==> config.mk <==
export PLATFORM = asap7
export DESIGN_NAME = game_state_controller
export DESIGN_NICKNAME = d
export VERILOG_FILES = /design/src/rtl/game_state_controller.sv
export SDC_FILE = /design/constraint.sdc
export NUM_CORES = 1
export LEC_CHECK = 0
export ABC_AREA = 1
export BUFFER_PORTS_ARGS = -buffer_cell BUFx2_ASAP7_75t_R
export CORE_ASPECT_RATIO = 2
export CORE_UTILIZATION = 45
export CORNER = BC
export DETAILED_ROUTE_END_ITERATION = 12
export SLEW_MARGIN = 10
export SYNTH_ARGS = -nofsm -noshare
export SYNTH_HDL_FRONTEND = slang
export SYNTH_SLANG_ARGS = --single-unit
==> constraint.sdc <==
# times in ps, capacitances in fF
create_clock -name CLK -period 405 [get_ports CLK]
set_input_delay 20.25 -clock CLK [delete_from_list [all_inputs] [get_ports CLK]]
set_output_delay 20.25 -clock CLK [all_outputs]
set_load 10 [all_outputs]
==> src/rtl/game_state_controller.sv <==
// game_state_controller: snake game master FSM covering start, play, pause, respawn, loss and win, plus score and lives tracking.
// Optional macro GAME_HIGH_SCORE_EN adds a HIGH_SCORE output holding the best final score seen since reset.
//
// state   | meaning
// START   | idle, waiting for a BTNC press to begin a game
// PLAY    | snake moving; collisions, food and pause are processed
// PAUSE   | frozen; BTNU or BTNC press resumes
// RESPAWN | life lost; timed delay before play resumes
// LOSS    | out of lives; BTNC press returns to START
// WIN     | TARGET_SCORE reached; BTNC press returns to START
module game_state_controller #(
   parameter int LIVES_INIT     = 3,
   parameter int LIVES_W        = 4,
   parameter int SCORE_W        = 8,
   parameter int TARGET_SCORE   = 10,
   parameter int RESPAWN_CYCLES = 50000000
) (
   input  logic               CLK,
   input  logic               RESET,
   input  logic               BTNC,
   input  logic               BTNU,
   input  logic               LOST,
   input  logic               SCORE_EVENT,
   output logic [2:0]         MSM_STATE,
   output logic [SCORE_W-1:0] SCORE,
   output logic [LIVES_W-1:0] LIVES,
   output logic               GAME_ACTIVE,
`ifdef GAME_HIGH_SCORE_EN
   output logic [SCORE_W-1:0] HIGH_SCORE,
`endif
   output logic               STATE_CHANGE
);

   localparam int CNT_W = (RESPAWN_CYCLES > 2) ? $clog2(RESPAWN_CYCLES) : 1;

   typedef enum logic [2:0] {
      S_START   = 3'd0,
      S_PLAY    = 3'd1,
      S_PAUSE   = 3'd2,
      S_RESPAWN = 3'd3,
      S_LOSS    = 3'd4,
      S_WIN     = 3'd5
   } state_t;

   state_t             state_q, state_d;
   logic [SCORE_W-1:0] score_q, score_d, score_inc;
   logic [LIVES_W-1:0] lives_q, lives_d;
   logic [CNT_W-1:0]   cnt_q, cnt_d;
   logic               btnc_q, btnu_q;
   logic               btnc_press, btnu_press;
   logic               state_change_q;
`ifdef GAME_HIGH_SCORE_EN
   logic [SCORE_W-1:0] high_score_q, high_score_d;
`endif

   assign btnc_press = BTNC & ~btnc_q;
   assign btnu_press = BTNU & ~btnu_q;
   assign score_inc  = score_q + SCORE_W'(1);

   always_ff @(posedge CLK) begin
      if (RESET) begin
         state_q        <= S_START;
         score_q        <= '0;
         lives_q        <= LIVES_W'(LIVES_INIT);
         cnt_q          <= '0;
         btnc_q         <= 1'b0;
         btnu_q         <= 1'b0;
         state_change_q <= 1'b0;
`ifdef GAME_HIGH_SCORE_EN
         high_score_q   <= '0;
`endif
      end else begin
         state_q        <= state_d;
         score_q        <= score_d;
         lives_q        <= lives_d;
         cnt_q          <= cnt_d;
         btnc_q         <= BTNC;
         btnu_q         <= BTNU;
         state_change_q <= (state_d != state_q);
`ifdef GAME_HIGH_SCORE_EN
         high_score_q   <= high_score_d;
`endif
      end
   end

   always_comb begin
      state_d = state_q;
      score_d = score_q;
      lives_d = lives_q;
      cnt_d   = cnt_q;
      case (state_q)
         S_START: begin
            if (btnc_press) begin
               state_d = S_PLAY;
               score_d = '0;
               lives_d = LIVES_W'(LIVES_INIT);
            end
         end
         S_PLAY: begin
            // LOST outranks food, food outranks the pause button
            if (LOST) begin
               if (lives_q <= LIVES_W'(1)) begin
                  state_d = S_LOSS;
                  lives_d = '0;
               end else begin
                  state_d = S_RESPAWN;
                  lives_d = lives_q - LIVES_W'(1);
                  cnt_d   = CNT_W'(RESPAWN_CYCLES - 1);
               end
            end else if (SCORE_EVENT) begin
               if (score_q < SCORE_W'(TARGET_SCORE)) begin
                  score_d = score_inc;
                  if (score_inc == SCORE_W'(TARGET_SCORE))
                     state_d = S_WIN;
               end
            end else if (btnu_press) begin
               state_d = S_PAUSE;
            end
         end
         S_PAUSE: begin
            if (btnu_press || btnc_press)
               state_d = S_PLAY;
         end
         S_RESPAWN: begin
            if (cnt_q == '0)
               state_d = S_PLAY;
            else
               cnt_d = cnt_q - CNT_W'(1);
         end
         S_LOSS, S_WIN: begin
            if (btnc_press)
               state_d = S_START;
         end
         default: state_d = S_START;
      endcase
   end

`ifdef GAME_HIGH_SCORE_EN
   always_comb begin
      high_score_d = high_score_q;
      if (state_q == S_PLAY && (state_d == S_LOSS || state_d == S_WIN) &&
          score_d > high_score_q)
         high_score_d = score_d;
   end
`endif

   always_comb begin
      MSM_STATE    = state_q;
      SCORE        = score_q;
      LIVES        = lives_q;
      GAME_ACTIVE  = (state_q == S_PLAY);
      STATE_CHANGE = state_change_q;
`ifdef GAME_HIGH_SCORE_EN
      HIGH_SCORE   = high_score_q;
`endif
   end

endmodule

# Word-level counts from Yosys, hierarchy flattened

Index checks and enable logic that the tools add are counted.
W data, S select, Z words.

Bits in registers: 44
Output and inout port bits: 17
Logic and storage cells: 63

$add $sub $neg: 3
Magnitude comparators: 2
Eq/ne operators: 14
Muxes and demuxes: 24
Bitwise gates (word level): 4
Reductions and logical operators: 9

Operators by type and width:

| kind                    | number |
|---|---|
| $mux W26                | 3 |
| $pmux W26 S2            | 1 |
| $mux W8                 | 4 |
| $mux W3                 | 10 |
| $logic_not A26 Y1       | 1 |
| $sub A26 B1 Y26 const B | 1 |
| $pmux W8 S2             | 1 |
| $pmux W3 S5             | 1 |
| $mux W4                 | 3 |
| $ne A2 B2 Y1 const B    | 6 |
| $add A8 B1 Y8 const B   | 1 |
| $eq A8 B4 Y1 const B    | 1 |
| $lt A8 B4 Y1 const B    | 1 |
| $pmux W4 S2             | 1 |
| $eq A3 B2 Y1 const B    | 2 |
| $eq A3 B3 Y1 const B    | 2 |
| $reduce_and A5 Y1       | 1 |
| $le A4 B1 Y1 const B    | 1 |
| $reduce_and A4 Y1       | 1 |
| $reduce_bool A2 Y1      | 2 |
| $sub A4 B1 Y4 const B   | 1 |
| $eq A3 B1 Y1 const B    | 1 |
| $logic_not A3 Y1        | 1 |
| $ne A3 B3 Y1            | 1 |
| 6 further kinds         | 8 |

# Longest topological paths before layout

Gate-level depths: netlist (run 1).

Depth after elaboration: 8
Mapped depth: 10

# Worst setup path after synthesis (run 1)

No wires, ideal clock.

Kind: register -> register
Start point: reg score_q[1], in the netlist SCORE[1]
End point: reg score_q[0], in the netlist SCORE[0]
Setup time: 15.4 ps
Arrival: 207.0 ps
Required time: 389.6 ps
Path slack: 182.6 ps
Cell stages (with the launch flop): 8
Path buffers: 1
Path through: DFFHQNx1 INVx1 OA21x2 OR4x1 BUFx3 NAND2x1 XOR2x2 NOR2x1

Cells in the longest elaborated chain, start to end: 3

RTL lines:

| what                               | line | text |
|---|---|---|
| from (decl)                        | 46   | `logic [SCORE_W-1:0] score_q, score_d, score_inc;` |
| from (signal assigned)             | 74   | `score_q <= score_d;` |
| $lt A8 B4 Y1                       | 111  | `if (score_q < SCORE_W'(TARGET_SCORE)) begin` |
| $ne A2 B1 Y1 (no source line)      | -    |  |
| $reduce_and A5 Y1 (no source line) | -    |  |

No other way between the ends.
A chain may end at the register's enable or synchronous reset.

# Worst setup path after layout (run 1)

Start point: reg cnt_q[4]
End point: reg cnt_q[0]

Cells in the longest elaborated chain, start to end: 3

RTL lines:

| what                               | line | text |
|---|---|---|
| from (decl)                        | 48   | `logic [CNT_W-1:0] cnt_q, cnt_d;` |
| from (signal assigned)             | 76   | `cnt_q <= cnt_d;` |
| $logic_not A26 Y1                  | 125  | `if (cnt_q == '0)` |
| $ne A2 B2 Y1 (no source line)      | -    |  |
| $reduce_and A4 Y1 (no source line) | -    |  |

No other way between the ends.

==> run metrics, run 1 <==
run status=complete, no violations; Resize count post-CTS=0; vias in the first global route=2721; final routed wire length divided by cell count=1.541 um; Post-Route Utilization=0.5188; CP required=437 ps; row count=48; number of endpoints failing setup at the final stage=0; die height=15.27 um; all-layer global routing usage=0.07204; area used by multi-input combinational logic=23.40 um2; routed wire length=701 um; number of warnings issued by yosys=1; number of vias in the routed layout=2592; proportion of register bits with asynchronous set or reset after synthesis=0; clock insertion delay at the later pin of the skew report=44 ps; Max stage delay cell, worst path=DFFHQNx1; Final ANT Viol Nets=0; cell area after technology mapping=39.63 um2; Hold Violations, Final=0; CTS tree=built; Antenna Diode Count=0; CTS root buffer=BUFx4; post-synthesis net count=342; number of buffers on the longest clock path=2; distinct cell type count of the synthesized netlist=26; Synth Flop Type=DFFHQNx1; Cell Chain, Critical Path=NAND2x1, NOR2x1, NAND2x2, NOR2x2, AOI21x1, NOR2x2, BUFx3, AO21x1, AOI21x1; Initial Util=0.4641; post-route total power=0.4533 mW; sequential area share after synthesis=0.3238; fraction of final layout cells with drive strength greater than 1=0.1978; capturing element type of the critical path=flop; DP HPWL=552.7 um; final worst-path setup slack=101.1 ps; leak pwr=26.62 nW; Tightest Pin Transition=150.6 ps; H-tree level count=2; achievable frequency=3290 MHz; syn_area_per_cell=0.1179 um2; post-CTS clock slew at the launch and capture registers of the worst setup and hold paths=19 ps; sort of element at the start of the critical path=flop; number of buffers inserted by port buffering=22; die width=8.635 um; count of fill cells added during filler insertion=505; Final Critical Period=303.9 ps; slowest cell delay on critical path=51 ps; worst-case vdd ir drop=0.002291 V; type of the setup path with the least slack=flop to flop; total congestion overflow=0; maximum fanout count along the critical path=14; first-pass GRT wire length=1212 um; area of the die=131.9 um2; pin count of the biggest net entering global routing=31; max capacitance violation total=0; final weighted congestion of routability-driven global placement=0.5231; Post-Synthesis Cells=336; synthesis-to-layout area growth=11.77%; flip-flop and latch area=12.83 um2; worst relative slew slack=0.5294; total power density per cell area=10230 nW/um2; core footprint=85.38 um2; summed negative setup slack over all endpoints=0 ps; Boundary Pins=23; Pins Over Slew Limit=0; Final period util=0.7504; Pre-Repair DR Iteration Count=2; worst-case clock skew=3.239 ps; clock sink count=44; total clock buffers created by CTS=5; via density per instance=5.697; placement-stage worst setup slack=100.9 ps; path class of the lowest-slack min-delay path=input port to flop; number of design-rule violations left by the first detailed-router iteration=29; RSZ-0062 raised after global routing=false; critical path data arrival time=336 ps; Remaining DRCs=0; fin nets=364; number of storage elements in the synthesis netlist=44
==> report_power, final <==
group          total, mW  switching, mW  internal [mW]  leakage, nW
logic              0.158          0.106         0.0522         18.8
clock network      0.107         0.0559         0.0508        0.701
registers          0.189         0.0104          0.178         7.14
total              0.453          0.172          0.281         26.6
==> metrics by stage <==
stage	hold slack, ps	cell area, um2	std cells
after floorplan	22.40	39.63	336
after global placement	35.61	43.19	444
final	1.020	44.29	455
after global routing	0.3752	44.29	455
after CTS	0.9837	44.29	455
after detailed placement	35.73	43.19	444
==> flip-flops by register name (all words and copies together), names as in the netlist <==
signal and cells:
cnt_q 26, STATE_CHANGE 1, SCORE 8, btnc_q 1
btnu_q 1, MSM_STATE 3, LIVES 4
==> cells by family (layout without fill, tap and decap cells) <==
kind of cell              count (synthesis)  in the layout  share of synthesized area
AOI/OAI and AO/OA                        89             89                     0.2469
xor gates and xnor gates                  6              6                    0.02428
buffers and inverters                    65             88                    0.08572
DFF                                      44             44                     0.3238
and+or+nand+nor                         132            132                     0.3194
==> final timing paths <==
path | from | endpoint | slack, ps | depth (start not counted)
hold reg to reg | LIVES[3] | LIVES[3] | 40 | 1
setup / recovery | cnt_q[4] | cnt_q[0] | 101 | 9
setup reg to reg | cnt_q[4] | cnt_q[0] | 101 | 9
hold / removal | BTNC | btnc_q | 1 | 3
==> cells in the final DEF, fill, tap and decap left out, drive strengths merged <==
| cell | count |
|---|---|
| NAND2 | 61 |
| INV | 55 |
| DFFHQN | 44 |
| NOR2 | 38 |
| AOI21 | 33 |
| BUF | 33 |
| OAI21 | 26 |
| AO21 | 23 |
| AND2 | 13 |
| NAND3 | 6 |
| XOR2 | 5 |
| OA21 | 5 |
| AND4 | 5 |
| OR4 | 4 |
| AND3 | 3 |
| NOR3 | 1 |
| XNOR2 | 1 |
| OR2 | 1 |
| AOI221 | 1 |
| AOI211 | 1 |
==> synthesized netlist by cell type, types with 5 or more instances <==
cell	instances	area, um2
DFFHQNx1	44	12.83
BUFx2	6	0.4374
AND4x1	5	0.5103
AOI21x1	33	3.849
XOR2x2	5	0.8019
NOR2x1	34	2.974
OA21x2	5	0.5103
OAI21x1	26	3.033
AO21x1	23	2.012
NAND3x1	6	0.9623
INVx1	50	2.187
AND2x2	13	1.137
NAND2x1	57	4.986
==> worst max-delay path: cells and delay by family, from the launching register on <==
| family | cells | cell delay, ps |
|---|---|---|
| DFF | 1 | 51 |
| AOI/OAI and AO/OA | 3 | 81 |
| buffers and inverters | 1 | 36 |
| and+or+nand+nor | 5 | 118 |
==> repair_timing <==
action                                 in CTS  in global routing
endpoints found under the hold margin       2                  0
setup endpoints to repair                   0                  0
setup buffers                               0                  0
hold buffers                                3                  0
==> routing by layer <==
| metal | vias to the layer above | wire length [um] | GRT usage |
|---|---|---|---|
| M6 | 0 | 0 | 0 |
| M2 | 1396 | 233 | 0.1228 |
| M1 | 1106 | - | - |
| M5 | 0 | 18 | 0.02376 |
| M7 | - | 0 | 0 |
| M4 | 17 | 26 | 0.01357 |
| M3 | 73 | 423 | 0.1826 |
==> area by class of cell <==
cell class                 count  area share
tap                           96     0.06320
clock inverter                 1    0.001646
clock buffer                   7     0.01843
multi-input combinational    227      0.5283
inverter                      54     0.05563
timing repair buffer          26     0.04312
sequential                    44      0.2897
Power figures use the tool's default switching activity.
==> inputs of run 2 (changes only) <==
--- a/config.mk
+++ b/config.mk
@@ -5,12 +5,13 @@
 export SDC_FILE = /design/constraint.sdc
 export NUM_CORES = 1
 export LEC_CHECK = 0
-export ABC_AREA = 1
+export ABC_AREA = 0
 export BUFFER_PORTS_ARGS = -buffer_cell BUFx2_ASAP7_75t_R
 export CORE_ASPECT_RATIO = 2
 export CORE_UTILIZATION = 45
 export CORNER = BC
 export DETAILED_ROUTE_END_ITERATION = 12
+export PLACE_DENSITY = 0.67
 export SLEW_MARGIN = 10
 export SYNTH_ARGS = -nofsm -noshare
 export SYNTH_HDL_FRONTEND = slang
==> constraint.sdc (replaced) <==
# times in ps, capacitances in fF
create_clock -name CLK -period 250 [get_ports CLK]
set_input_delay 12.5 -clock CLK [delete_from_list [all_inputs] [get_ports CLK]]
set_output_delay 12.5 -clock CLK [all_outputs]
set_load 10 [all_outputs]
==> run metrics, run 2 <==
number of buffers inserted by port buffering=22; first-pass GRT wire length=1227 um; final worst-path setup slack=23.73 ps; area share of the largest cell type after synthesis=0.3423; total clock buffers created by CTS=5; most common cell in the netlist=DFFHQNx1; # Post-CTS Setup Buffers=0; via density per instance=6.252; row count=47; most numerous cell types in the synthesized netlist=44 x DFFHQNx1, 33 x INVx1, 22 x AO21x1; max capacitance violation total=0; number of design-rule violations left by the first detailed-router iteration=22; Hold Violations, Final=0; number of warnings issued by yosys=1; post-synthesis net count=299; number of buffers on the longest clock path=2; main area contributors after synthesis=DFFHQNx1 34%, AO21x1 5.1%, AND3x1 4.9%; Remaining DRCs=0; number of vias in the routed layout=2632; Pins Over Slew Limit=0; die height=14.91 um; dominant combinational cell family by area after synthesis=simple AND/OR/NAND/NOR gates; internal power=0.4616 mW; Final period util=0.9051; DRT M2 WL=243 um; Sw Share=0.3452; fraction of final layout cells with drive strength greater than 1=0.3272; leading cell type in the layout, fill and taps excluded=DFFHQNx1; top register by number of flip-flops=cnt_q; final routed wire length divided by cell count=1.767 um; Sequential Power Share=0.432; path class of the lowest-slack min-delay path=input port to flop; fin nets=333; Tightest Pin Transition=64.71 ps; post-route total power=0.7051 mW; total congestion overflow=0; sequential area share after synthesis=0.3423; number of storage elements in the synthesis netlist=44; Antenna Diode Count=0; Synth Flop Type=DFFHQNx1; routed wire length=744 um; worst-case vdd ir drop=0.004402 V; commonest non-fill, non-tap cells in the layout=44 x DFFHQNx1, 33 x INVx1, 27 x BUFx2; clock insertion delay at the later pin of the skew report=43 ps; placement-stage worst setup slack=29.10 ps; Pre-Repair DR Iteration Count=2; Top Metal Used=M5; cell type with the largest total area after synthesis=DFFHQNx1; hold slack final=2.495 ps; proportion of register bits with asynchronous set or reset after synthesis=0; core footprint=81.55 um2; final weighted congestion of routability-driven global placement=0.5406; Comb pwr share=0.350; number of endpoints failing setup at the final stage=0; Boundary Pins=23; worst-case clock skew=2.520 ps; achievable frequency=4419 MHz; Clk network pwr share=0.218; CTS root buffer=BUFx4; run status=complete, no violations; H-tree level count=2; all-layer global routing usage=0.07767; CP required=282 ps; maximum fanout count along the critical path=12; capturing element type of the critical path=flop; die width=8.453 um; sort of element at the start of the critical path=flop; XOR/XNOR share of the synthesized area=0.01284; pin count of the biggest net entering global routing=19; synthesized-area fraction occupied by adder cells=0; cell area after technology mapping=37.49 um2; worst relative slew slack=0.7978; synthesis-to-layout area growth=13.73%; routed length on M4=29 um; Post-Synthesis Cells=293; compound-cell area share of the yosys netlist=0.2450; vias in the first global route=2721; clock sink count=44; post-CTS clock slew at the launch and capture registers of the worst setup and hold paths=19 ps; type of the setup path with the least slack=flop to flop; reported net switching power=0.2434 mW; total power density per cell area=16540 nW/um2; count of fill cells added during filler insertion=456; summed negative setup slack over all endpoints=0 ps; Initial Util=0.4597; distinct cell type count of the synthesized netlist=36; DP HPWL=572.2 um; Final Critical Period=226.3 ps; area of the die=126.0 um2; critical path data arrival time=258 ps; number of flip-flops under the largest register name=26; basic-gate share of the synthesized area counting and, or, nand and nor cells=0.3046; CTS tree=built; syn_area_per_cell=0.1279 um2; routed wire length on M3=456 um; RSZ-0062 raised after global routing=false; Final ANT Viol Nets=0; leak pwr=27.38 nW
==> run 2: cell types whose count changed after synthesis, moves of 17 or more <==
cell	delta
NAND2x1	-39
NOR2x1	-24
AOI21x1	-19
AND3x1	+18
INVx1	-17
OAI21x1	-17
==> run 2: path summary, 6_finish.rpt <==
kind              startpoint      endpoint  slack (ps)  cells after the start
setup / recovery   cnt_q[22]     cnt_q[18]          24                      7
hold / removal         RESET  MSM_STATE[2]           2                      3
setup reg to reg   cnt_q[22]     cnt_q[18]          24                      7
hold reg to reg     SCORE[5]      SCORE[5]          43                      1
==> run 2: stage by stage <==
| step | util | cells | cell area [um2] |
|---|---|---|---|
| 2_1_floorplan | - | 293 | 37.49 |
| 3_3_place_gp | 0.5092 | 409 | 41.52 |
| 3_5_place_dp | 0.5092 | 409 | 41.52 |
| 4_1_cts | 0.5228 | 421 | 42.63 |
| 5_1_grt | 0.5228 | 421 | 42.63 |
| 6_report | 0.5228 | 421 | 42.63 |
==> run 2: worst max-delay path, cell delays in order, from the launching register on <==
cell and delay (ps):
DFFHQNx1 46, AND5x1 42, AND3x1 22, AO31x2 25, NAND2x2 22, BUFx6f 25
AO21x1 20, AOI21x1 8
==> run 2: final cells by class <==
class / count / area (um2) / share of cell area
inverters: 36 / 1.633 / 0.03830
clock buffers: 7 / 0.7436 / 0.01744
flip-flops and latches: 44 / 12.83 / 0.3010
repair buffers: 45 / 3.601 / 0.08447
multi-input cells: 195 / 21.08 / 0.4945
well taps: 94 / 2.741 / 0.06430
==> run 2: cell families (layout without fill, tap and decap cells) <==
logic type | count (synthesis) | in the layout
buffers and inverters | 54 | 88
and+or+nand+nor | 115 | 115
xor gates and xnor gates | 3 | 3
AOI/OAI and AO/OA | 77 | 77
DFF | 44 | 44
==> run 2: repair_timing <==
action / in CTS / in global routing
endpoints found under the hold margin: 10 / 0
resized for setup: 0 / 0
hold buffers: 5 / 0
==> run 2: per-layer routing <==
metal,global-route usage,vias up
M7,0,-
M6,0,0
M5,0.02235,0
M4,0.01801,11
M3,0.1926,67
M2,0.1347,1465
M1,-,1089
==> run 2: power groups by stage <==
stage	registers (mW)	logic (mW)	clock network, mW
final	0.305	0.247	0.154
after CTS	0.305	0.246	0.156
after global routing	0.305	0.255	0.163
after floorplan	0.315	0.225	0
after detailed placement	0.315	0.244	0
after global placement	0.315	0.244	0
==> inputs of run 3 (changes only) <==
--- a/config.mk
+++ b/config.mk
@@ -5,7 +5,7 @@
 export SDC_FILE = /design/constraint.sdc
 export NUM_CORES = 1
 export LEC_CHECK = 0
-export ABC_AREA = 0
+export ABC_AREA = 1
 export BUFFER_PORTS_ARGS = -buffer_cell BUFx2_ASAP7_75t_R
 export CORE_ASPECT_RATIO = 2
 export CORE_UTILIZATION = 45
==> run metrics, run 3 (synthesis gave the netlist of run 1 again) <==
Final Critical Period=237.5 ps; routed wire length=713 um; first-pass GRT wire length=1231 um; worst relative slew slack=0.7464; number of endpoints failing setup at the final stage=0; Antenna Diode Count=0; final weighted congestion of routability-driven global placement=0.5586; commonest non-fill, non-tap cells in the layout=57 x NAND2x1, 50 x INVx1, 44 x DFFHQNx1; worst hold path startpoint=BTNU; core footprint=85.38 um2; Pre-Repair DR Iteration Count=3; CTS root buffer=BUFx4; pin count of the biggest net entering global routing=20; Remaining DRCs=0; synthesis-to-layout area growth=13.32%; CP required=281 ps; DP HPWL=568.8 um; start of the worst register-to-register path=cnt_q[4]; number of flip-flops under the largest register name=26; number of buffers inserted by port buffering=22; Final period util=0.9501; Global Route M2 Usage=0.1209; Cells after DPL=451; M3 usage=0.1868; max capacitance violation total=0; die height=15.27 um; flip-flop and latch area=12.83 um2; worst-case vdd ir drop=0.004243 V; total clock buffers created by CTS=5; end of the worst register-to-register path=cnt_q[12]; GRT busiest layer=M3; RSZ-0062 raised after global routing=false; all-layer global routing usage=0.07275; Initial Util=0.4641; number of buffers on the longest clock path=2; capturing element type of the critical path=flop; FF-to-FF setup slack=12 ps; summed negative setup slack over all endpoints=0 ps; die width=8.635 um; vias in the first global route=2742; via density per instance=5.713; CTS tree=built; Tightest Pin Transition=81.15 ps; area of the die=131.9 um2; logic depth of the worst register-to-register path=9; type of the setup path with the least slack=flop to flop; post-CTS clock slew at the launch and capture registers of the worst setup and hold paths=19 ps; top register by number of flip-flops=cnt_q; critical path data arrival time=269 ps; Hold Violations, Final=0; post-route total power=0.7249 mW; path class of the lowest-slack min-delay path=input port to flop; Resize count post-CTS=0; placement-stage cell area=43.80 um2; run status=complete, no violations; row count=48; fin area=44.91 um2; total congestion overflow=0; non-filler cells, final=463; Pins Over Slew Limit=0; Boundary Pins=23; final routed wire length divided by cell count=1.540 um; number of vias in the routed layout=2645; worst-case clock skew=2.338 ps; end of the worst hold path=btnu_q; leak pwr=27.38 nW; achievable frequency=4210 MHz; clock insertion delay at the later pin of the skew report=43 ps; M4 track utilization from global routing=0.01357; maximum fanout count along the critical path=15; number of cells on the worst hold path=4; clock sink count=44; H-tree level count=2; fraction of final layout cells with drive strength greater than 1=0.2153; total power density per cell area=16140 nW/um2; # Post-CTS Setup Buffers=0; count of fill cells added during filler insertion=486; fin nets=373; number of design-rule violations left by the first detailed-router iteration=22; sort of element at the start of the critical path=flop; area used by multi-input combinational logic=23.40 um2; Final ANT Viol Nets=0; leading cell type in the layout, fill and taps excluded=NAND2x1
==> run 3: stage by stage <==
| stage | hold WS, ps | setup slack (ps) | utilization |
|---|---|---|---|
| after floorplan | 14.65 | 27.61 | - |
| after global placement | 27.76 | 18.51 | 0.5130 |
| after detailed placement | 27.89 | 15.01 | 0.5130 |
| after CTS | 2.999 | 12.75 | 0.5260 |
| after global routing | 5.240 | 0.8117 | 0.5260 |
| final | 4.734 | 12.48 | 0.5260 |
==> run 3: worst max-delay path by stage <==
| stage | start | to | cells past startpoint | slack [ps] |
|---|---|---|---|---|
| after floorplan | SCORE[1] | SCORE[0] | 7 | 28 |
| after global placement | cnt_q[4] | cnt_q[15] | 9 | 19 |
| after detailed placement | cnt_q[4] | cnt_q[15] | 9 | 15 |
| after CTS | cnt_q[4] | cnt_q[14] | 9 | 13 |
| after global routing | cnt_q[4] | cnt_q[12] | 9 | 0.8 |
| final | cnt_q[4] | cnt_q[12] | 9 | 12 |
==> run 3: worst max-delay path: stages, from the launching register on <==
cell and delay [ps]:
DFFHQNx1 51, NAND2x1 21, NOR2x1 16, NAND2x2 20, NOR2x2 14, AOI21x1 16
NOR2x2 28, INVx3 27, OAI21x1 17, AOI21x1 11
==> run 3: per-layer routing <==
layer	wire, um	share of wire
M6	0	0
M3	443	0.62
M5	20	0.028
M4	25	0.035
M7	0	0
M2	223	0.31
==> run 3: repair_timing <==
action                                  CTS  global route
endpoints found under the hold margin    11             0
hold buffers                              5             0
endpoints found under the setup margin    0             0
==> run 3: where the power goes <==
part           switching (mW)  internal [mW]  total (mW)
Combinational           0.175         0.0895       0.264
Clock                  0.0875         0.0675       0.155
Sequential             0.0165          0.289       0.306
==> run 3: final cells by class <==
type | instances | share of cell area
Timing Repair Buffer | 35 | 0.05942
Clock buffer | 7 | 0.01656
Inverter | 54 | 0.05487
Tap cell | 96 | 0.06234
Sequential cell | 44 | 0.2857
Multi-Input combinational cell | 227 | 0.5211
